**config.mk**
```make
export PLATFORM = ihp-sg13g2
export DESIGN_NAME = config_bus_writer
export DESIGN_NICKNAME = d
export VERILOG_FILES = /design/src/rtl/config_bus_writer.sv
export SDC_FILE = /design/constraint.sdc
export NUM_CORES = 2
export LEC_CHECK = 0
export ABC_AREA = 1
export BUFFER_PORTS_ARGS = -buffer_cell sg13g2_buf_2
export CAP_MARGIN = 20
export CORE_UTILIZATION = 35
export CTS_BUF_LIST = sg13g2_buf_8 sg13g2_buf_16
export DETAILED_ROUTE_END_ITERATION = 10
export HOLD_SLACK_MARGIN = 0.12
export PLACE_DENSITY = 0.61
export SLEW_MARGIN = 20
export SYNTH_ARGS = -nofsm -noshare
export SYNTH_HDL_FRONTEND = slang
export SYNTH_SLANG_ARGS = --single-unit
```
**constraint.sdc**
```tcl
create_clock -name a_clk -period 3.6 [get_ports a_clk]
set_input_delay 0.36 -clock a_clk [delete_from_list [all_inputs] [get_ports a_clk]]
set_output_delay 0.36 -clock a_clk [all_outputs]
set_load 0.02 [all_outputs]
```
**src/rtl/config_bus_writer.sv**
```systemverilog
// Transmit side of the config_addr/config_data broadcast bus: collects an AXI-Stream
// header + payload from the PS, publishes the payload, then strobes the target address.
module config_bus_writer #(
    parameter int          CFG_WORDS = 16,
    parameter int          CFG_HOLD  = 2,
    parameter logic [31:0] IDLE_ADDR = 32'd0
) (
    input  logic                    a_clk,
    input  logic                    a_resetn,
    input  logic [31:0]             S_AXIS_CFG_tdata,
    input  logic                    S_AXIS_CFG_tvalid,
    output logic                    S_AXIS_CFG_tready,
    input  logic                    S_AXIS_CFG_tlast,
    output logic [31:0]             config_addr,
    output logic [32*CFG_WORDS-1:0] config_data,
    output logic                    busy,
    output logic [15:0]             commit_count,
    output logic [2:0]              err_flags,
    input  logic                    err_clr
);

    localparam int IDX_W  = $clog2(CFG_WORDS + 1);
    localparam int WSEL_W = (CFG_WORDS > 1) ? $clog2(CFG_WORDS) : 1;
    localparam int HOLD_W = (CFG_HOLD > 1) ? $clog2(CFG_HOLD) : 1;
    localparam logic [IDX_W-1:0]  IDX_FULL  = IDX_W'(CFG_WORDS);
    localparam logic [HOLD_W-1:0] HOLD_LAST = HOLD_W'(CFG_HOLD - 1);

    typedef enum logic [2:0] {
        S_IDLE,
        S_LOAD,
        S_DROP,
        S_COMMIT,
        S_STROBE,
        S_GAP
    } state_t;

    state_t                       state;
    state_t                       state_nxt;
    logic [IDX_W-1:0]             idx;
    logic [HOLD_W-1:0]            hold_cnt;
    logic [31:0]                  target;
    logic [CFG_WORDS-1:0][31:0]   shadow;
    logic [2:0]                   err_set;
    logic                         beat;

    assign beat = S_AXIS_CFG_tvalid & S_AXIS_CFG_tready;
    assign busy = (state != S_IDLE);

    // NOTE: every output of this block gets a default first so no path can infer a latch.
    always_comb begin
        state_nxt = state;
        err_set   = 3'b000;
        case (state)
            S_IDLE: begin
                if (beat) begin
                    if (S_AXIS_CFG_tlast) begin
                        err_set[1] = 1'b1;
                        err_set[2] = (S_AXIS_CFG_tdata == IDLE_ADDR);
                    end else if (S_AXIS_CFG_tdata == IDLE_ADDR) begin
                        err_set[2] = 1'b1;
                        state_nxt  = S_DROP;
                    end else begin
                        state_nxt  = S_LOAD;
                    end
                end
            end
            S_LOAD: begin
                if (beat) begin
                    err_set[0] = (idx == IDX_FULL);
                    if (S_AXIS_CFG_tlast) state_nxt = S_COMMIT;
                end
            end
            S_DROP:   if (beat && S_AXIS_CFG_tlast) state_nxt = S_IDLE;
            S_COMMIT: state_nxt = S_STROBE;
            S_STROBE: if (hold_cnt == HOLD_LAST) state_nxt = S_GAP;
            S_GAP:    state_nxt = S_IDLE;
            default:  state_nxt = S_IDLE;
        endcase
    end

    // NOTE: sequential state uses <= only, so every register here samples pre-edge values.
    always_ff @(posedge a_clk) begin
        if (!a_resetn) begin
            state             <= S_IDLE;
            S_AXIS_CFG_tready <= 1'b1;
            config_addr       <= IDLE_ADDR;
            config_data       <= '0;
            shadow            <= '0;
            target            <= '0;
            idx               <= '0;
            hold_cnt          <= '0;
            commit_count      <= '0;
            err_flags         <= '0;
        end else begin
            state             <= state_nxt;
            S_AXIS_CFG_tready <= (state_nxt == S_IDLE) || (state_nxt == S_LOAD) ||
                                 (state_nxt == S_DROP);
            // The address lags the state by one cycle so config_data settles before it.
            config_addr       <= (state == S_STROBE) ? target : IDLE_ADDR;
            err_flags         <= (err_clr ? 3'b000 : err_flags) | err_set;

            case (state)
                S_IDLE: begin
                    if (beat) begin
                        target <= S_AXIS_CFG_tdata;
                        shadow <= '0;
                        idx    <= '0;
                    end
                end
                S_LOAD: begin
                    if (beat && (idx != IDX_FULL)) begin
                        shadow[idx[WSEL_W-1:0]] <= S_AXIS_CFG_tdata;
                        idx                     <= idx + 1'b1;
                    end
                end
                S_COMMIT: begin
                    config_data <= shadow;
                    hold_cnt    <= '0;
                end
                S_STROBE: begin
                    hold_cnt <= hold_cnt + 1'b1;
                    if (hold_cnt == HOLD_LAST) commit_count <= commit_count + 16'd1;
                end
                default: ;
            endcase
        end
    end

endmodule

```
-- Word-level counts from Yosys, hierarchy flattened
Index checks and enable logic that the tools add are counted.
- logic and storage cells: 83
- output and inout port bits: 565
- register bits: 1117
- magnitude comparators: 2
- equality and inequality tests: 10
- add/subtract/negate cells: 3
- multiplexer cells: 26
- bitwise gates (word level): 2
- reduce and logical (&&, ||, !) cells: 15
- operators with widths (kind ; number):
    $mux 512 ; 2
    $pmux 512 s2 ; 1
    $bwmux 512 ; 1
    $demux 32 s4 ; 1
    $logic_not 32->1 ; 1
    $mux 32 ; 1
    $mux 3 ; 7
    $add 16x1->16 const B ; 1
    $pmux 3 s5 ; 1
    $mux 5 ; 2
    $pmux 5 s2 ; 1
    $eq 3x2->1 const B ; 3
    $eq 3x1->1 const B ; 2
    $logic_not 3->1 ; 2
    $mux 2 ; 3
    $reduce_and 2->1 ; 3
    $add 5x1->5 const B ; 1
    $eq 5x5->1 const B ; 1
    $lt 4x5->1 const B ; 1
    $mux 1 ; 5
    $ne 5x5->1 const B ; 1
    $ge 4x1->1 const B ; 1
    $ne 2x2->1 const B ; 2
    $reduce_bool 2->1 ; 2
    9 further kinds ; 12

-- Logic depth before layout (Yosys ltp)
- word-level depth: 8
- depth in mapped cells: 15
- mapped depth without buffers: 11

-- Worst setup path before layout
No wires, ideal clock.
- path kind: input to register
- start point: in S_AXIS_CFG_tvalid
- end point: reg shadow[117] (netlist bit)
- arrival: 1352 ps
- cell stages on the path: 11
- setup time: 126 ps
- required time: 3474 ps
- path slack: 2122 ps
- cells stage by stage: nand2_1 nor3_1 nand2_2 nor2_1 inv_2 buf_4 nor2_1 buf_2 buf_4 nand2_1 a21oi_1
- longest elaborated chain between the ends: 4
- elaborated cells on any way between the ends: 5
- ends and longest elaborated chain (item ; RTL line ; text):
    start: declaration ; 11 ; input logic S_AXIS_CFG_tvalid,
    $and 1x1->1 (*) ; 46 ; assign beat = S_AXIS_CFG_tvalid & S_AXIS_CFG_tready;
    $logic_and 1x1->1 ; 111 ; if (beat && (idx != IDX_FULL)) begin
    $ne 2x2->1 (no source line) ; -- ;
    $reduce_and 3->1 (no source line) (*) ; -- ;
    end signal: indexed assignment ; 112 ; shadow[idx[WSEL_W-1:0]] <= S_AXIS_CFG_tdata;
    end: declaration ; 42 ; logic [CFG_WORDS-1:0][31:0] shadow;
Mark *: on every way between the ends. The rest lies on a longest branch, timed or not.
A chain may end at the register's enable or synchronous reset.

-- Worst setup path in the final report
- start point: reg S_AXIS_CFG_tready
- end point: reg shadow[350] (netlist bit)
- longest elaborated chain between the ends: 4
- elaborated cells on any way between the ends: 5
- ends and longest elaborated chain (item ; RTL line ; text):
    start: declaration ; 12 ; output logic S_AXIS_CFG_tready,
    start signal: assignment ; 96 ; S_AXIS_CFG_tready <= (state_nxt == S_IDLE) || (state_nxt == S_LOAD) ||
    $and 1x1->1 (*) ; 46 ;
    $logic_and 1x1->1 ; 111 ;
    $ne 2x2->1 (no source line) ; -- ;
    $reduce_and 3->1 (no source line) (*) ; -- ;
Marked as above.

==> qor.yml <==
clock_network:
  cts_tree: "done"
  cts_buffers: 189
  cts.clk_slew.worst_paths_ns: 0.02
  root_buffer: "buf_16"
  cts_resized: 0
  cts.htree.levels: 5
  cts_buffer_depth: 4
  clk_latency_ns: 0.44
  numClockSinks: 1117
timing:
  tns_ns: 0
  drv_fanout: 1
  tightest_slew_ns: 0.644
  fmax_mhz: 370
  period_needed_ns: 2.70
  finalHoldViolations: 0
  rsz0062_at_grt: "false"
  fin_crit_sh_pct: 75.1
  final-max-slew-violation-count: 0
  setup_violations: 0
  max_slew_margin_pct: 74.3
  fin_skew_ns: 0.0213
worst_hold_path:
  whs_path_depth: 3
  min_to: "target[13]$_SDFFE_PN0P_"
  min_path_type: "input port to flip-flop"
  hp-start: "S_AXIS_CFG_tdata[13]"
grt:
  antenna_found_initial: 0
  grt-ovfl-total: 0
  grt_pass1_vias: 39100
  grt_max_degree: 17
  grt_pass1_wl_mm: 316
  grtUsageTotal_pct: 10.1
floorplanning:
  initial_core_util_pct: 35.3
  taps: 0
  io_pins: 602
  fp.dieH_um: 527
  die_area_um2: 277000
  die_x_um: 527
  rows: 129
  core_area_um2: 239000
cells_and_area:
  finalNetCount: 6953
  drive_gt1_share_pct: 12.0
  diodes: 0
  final_core_util_pct: 45.2
  syn_to_final_growth_pct: 27.9
setup_path:
  r2r_slack_ns: 0.90
  r2r_cells: 10
  criticalPathCategory: "flip-flop to flip-flop"
  critPathArrivalTime_ns: 2.99
  crit_path_end_kind: "flip-flop"
  start_kind: "flip-flop"
  cp.required_ns: 3.89
  timing.rr.end: "shadow[350]$_SDFFE_PN0P_"
  crit_fanout: 8
  r2r-start: "S_AXIS_CFG_tready$_SDFF_PN1_"
drt:
  wl_per_cell_um: 32.1
  via_count: 37700
  dr.pass1.iters: 5
  drt_iter0_markers: 2088
  routed_via_density: 5.44
  drc: 0
  routed_wl_mm: 223
  ant_nets: 0
job:
  maxCapViolCount: 0
placement:
  port_buffers: 601
  place_hpwl_mm: 176
  gp_congestion: 0.550
synth:
  yosysMostFrequentCell: "dfrbpq_1"
  synth_comb_area_leader: "compound AO/OA/AOI/OAI gates"
  synthMuxAreaShare_pct: 0
  synth_area_per_cell_um2: 17.4
  synth_seq_cells: 1117
  yosys_warnings: 1
  synth_area_um2: 84600
  yosysTopAreaCell: "dfrbpq_1"
  synth-simple-area-share_pct: 9.57
  ys_types: 28
  ys.flop_type: "dfrbpq_1"
  synthTopCellsByCount: "dfrbpq_1, a21oi_1, nand2_1, o21ai_1, inv_1"
  ys_seq_area_share_pct: 64.7
  synth.area.top_cells: "dfrbpq_1, a21oi_1, nand2_1"
  synth-xor-area-share_pct: 0
  synth_compound_area_share_pct: 17.7
  synthCells: 4856
  synth_top_area_share_pct: 64.7
power:
  peakVddDrop_mv: 14.0
  p_leak_nw: 8750
  power_density_nw_per_um2: 276
run_status:
  outcome: "complete, but fails checks"
  violations: "fanout limit"
-- layout make-up --
| class | instances | area, µm² |
|---|---|---|
| fill | 14200 | 131000 |
| sequential | 1117 | 54700 |
| multi-input combinational | 2718 | 23100 |
| timing repair buffer | 1202 | 10100 |
| clock buffer | 202 | 9140 |
| tie | 1117 | 8110 |
| inverter | 571 | 3110 |
-- power breakdown --
part / switching (mW) / internal, mW / total, mW
Clock: 3.99 / 8.14 / 12.1
Sequential: 0.0371 / 16.9 / 17.0
Combinational: 0.614 / 0.165 / 0.780
-- registers in the layout (all words and copies together), names as in the netlist --
register / cells
target: 32
shadow: 512
config_addr: 32
err_flags: 3
S_AXIS_CFG_tready: 1
commit_count: 16
idx: 5
state: 3
hold_cnt: 1
config_data: 512
-- placed cells by master (no fill, tap or decap), types with 2 or more instances in the layout --
master	instances
nand2_2	2
buf_16	201
nor2_1	178
nor3_2	3
nand3_1	7
a22oi_1	104
buf_4	2
buf_2	614
nor2_2	2
nand2_1	823
nor3_1	18
o21ai_1	586
a21oi_1	942
nand4_1	3
tiehi	1117
nor2b_1	35
dlygate4sd3_1	25
inv_1	568
nor4_1	8
dfrbpq_1	1117
buf_1	561
inv_2	3
-- cell families (layout without fill, tap and decap cells) --
kind of cell    count (synthesis)  after routing
buf+inv                      1020           1975
compound gates               1632           1632
other cells                     1           1117
flops                        1117           1117
simple gates                 1086           1086
-- routing by layer --
layer,wire length (µm),vias to the layer above,global-route usage [%]
Metal1,-,19600,-
Metal3,110000,664,18.1
Metal5,59,-,0
Metal4,5910,9,0.232
Metal2,107000,17400,22.3
-- worst max-delay path, stage by stage (launching register included) --
cell and delay, ns:
dfrbpq_1 0.19, nand2_1 0.19, nor3_1 0.31, nand2_2 0.18
nor2_1 0.16, inv_2 0.13, buf_1 0.15, nor2_1 0.50
buf_1 0.51, nand2_1 0.14, a21oi_1 0.09
-- per-stage QoR --
step,std cells,power (mW),hold WS [ns],worst slack [ns],instance area [µm²]
finish,6927,29.9,0.211,0.897,108000
global route,6927,30.5,0.125,0.628,108000
CTS,6927,29.9,0.120,0.935,108000
detailed placement,6700,17.8,0.268,0.722,98700
global placement,6700,17.8,0.263,0.717,98700
floorplan,5972,17.6,0.258,2.12,92700
-- what timing repair did --
item	4_1_cts	5_1_grt
hold buffers	25	0
endpoints found under the hold margin	27	0
setup buffers	0	0
-- worst max path at each step --
stage                                       startpoint                  endpoint  slack [ns]
after floorplan                      S_AXIS_CFG_tvalid  shadow[117]$_SDFFE_PN0P_        2.12
after global placement               S_AXIS_CFG_tvalid  shadow[350]$_SDFFE_PN0P_        0.72
after detailed placement             S_AXIS_CFG_tvalid  shadow[350]$_SDFFE_PN0P_        0.72
after CTS                 S_AXIS_CFG_tready$_SDFF_PN1_  shadow[350]$_SDFFE_PN0P_        0.93
after global routing      S_AXIS_CFG_tready$_SDFF_PN1_  shadow[350]$_SDFFE_PN0P_        0.63
final                     S_AXIS_CFG_tready$_SDFF_PN1_  shadow[350]$_SDFFE_PN0P_        0.90
(Power assumes the default switching activity.)
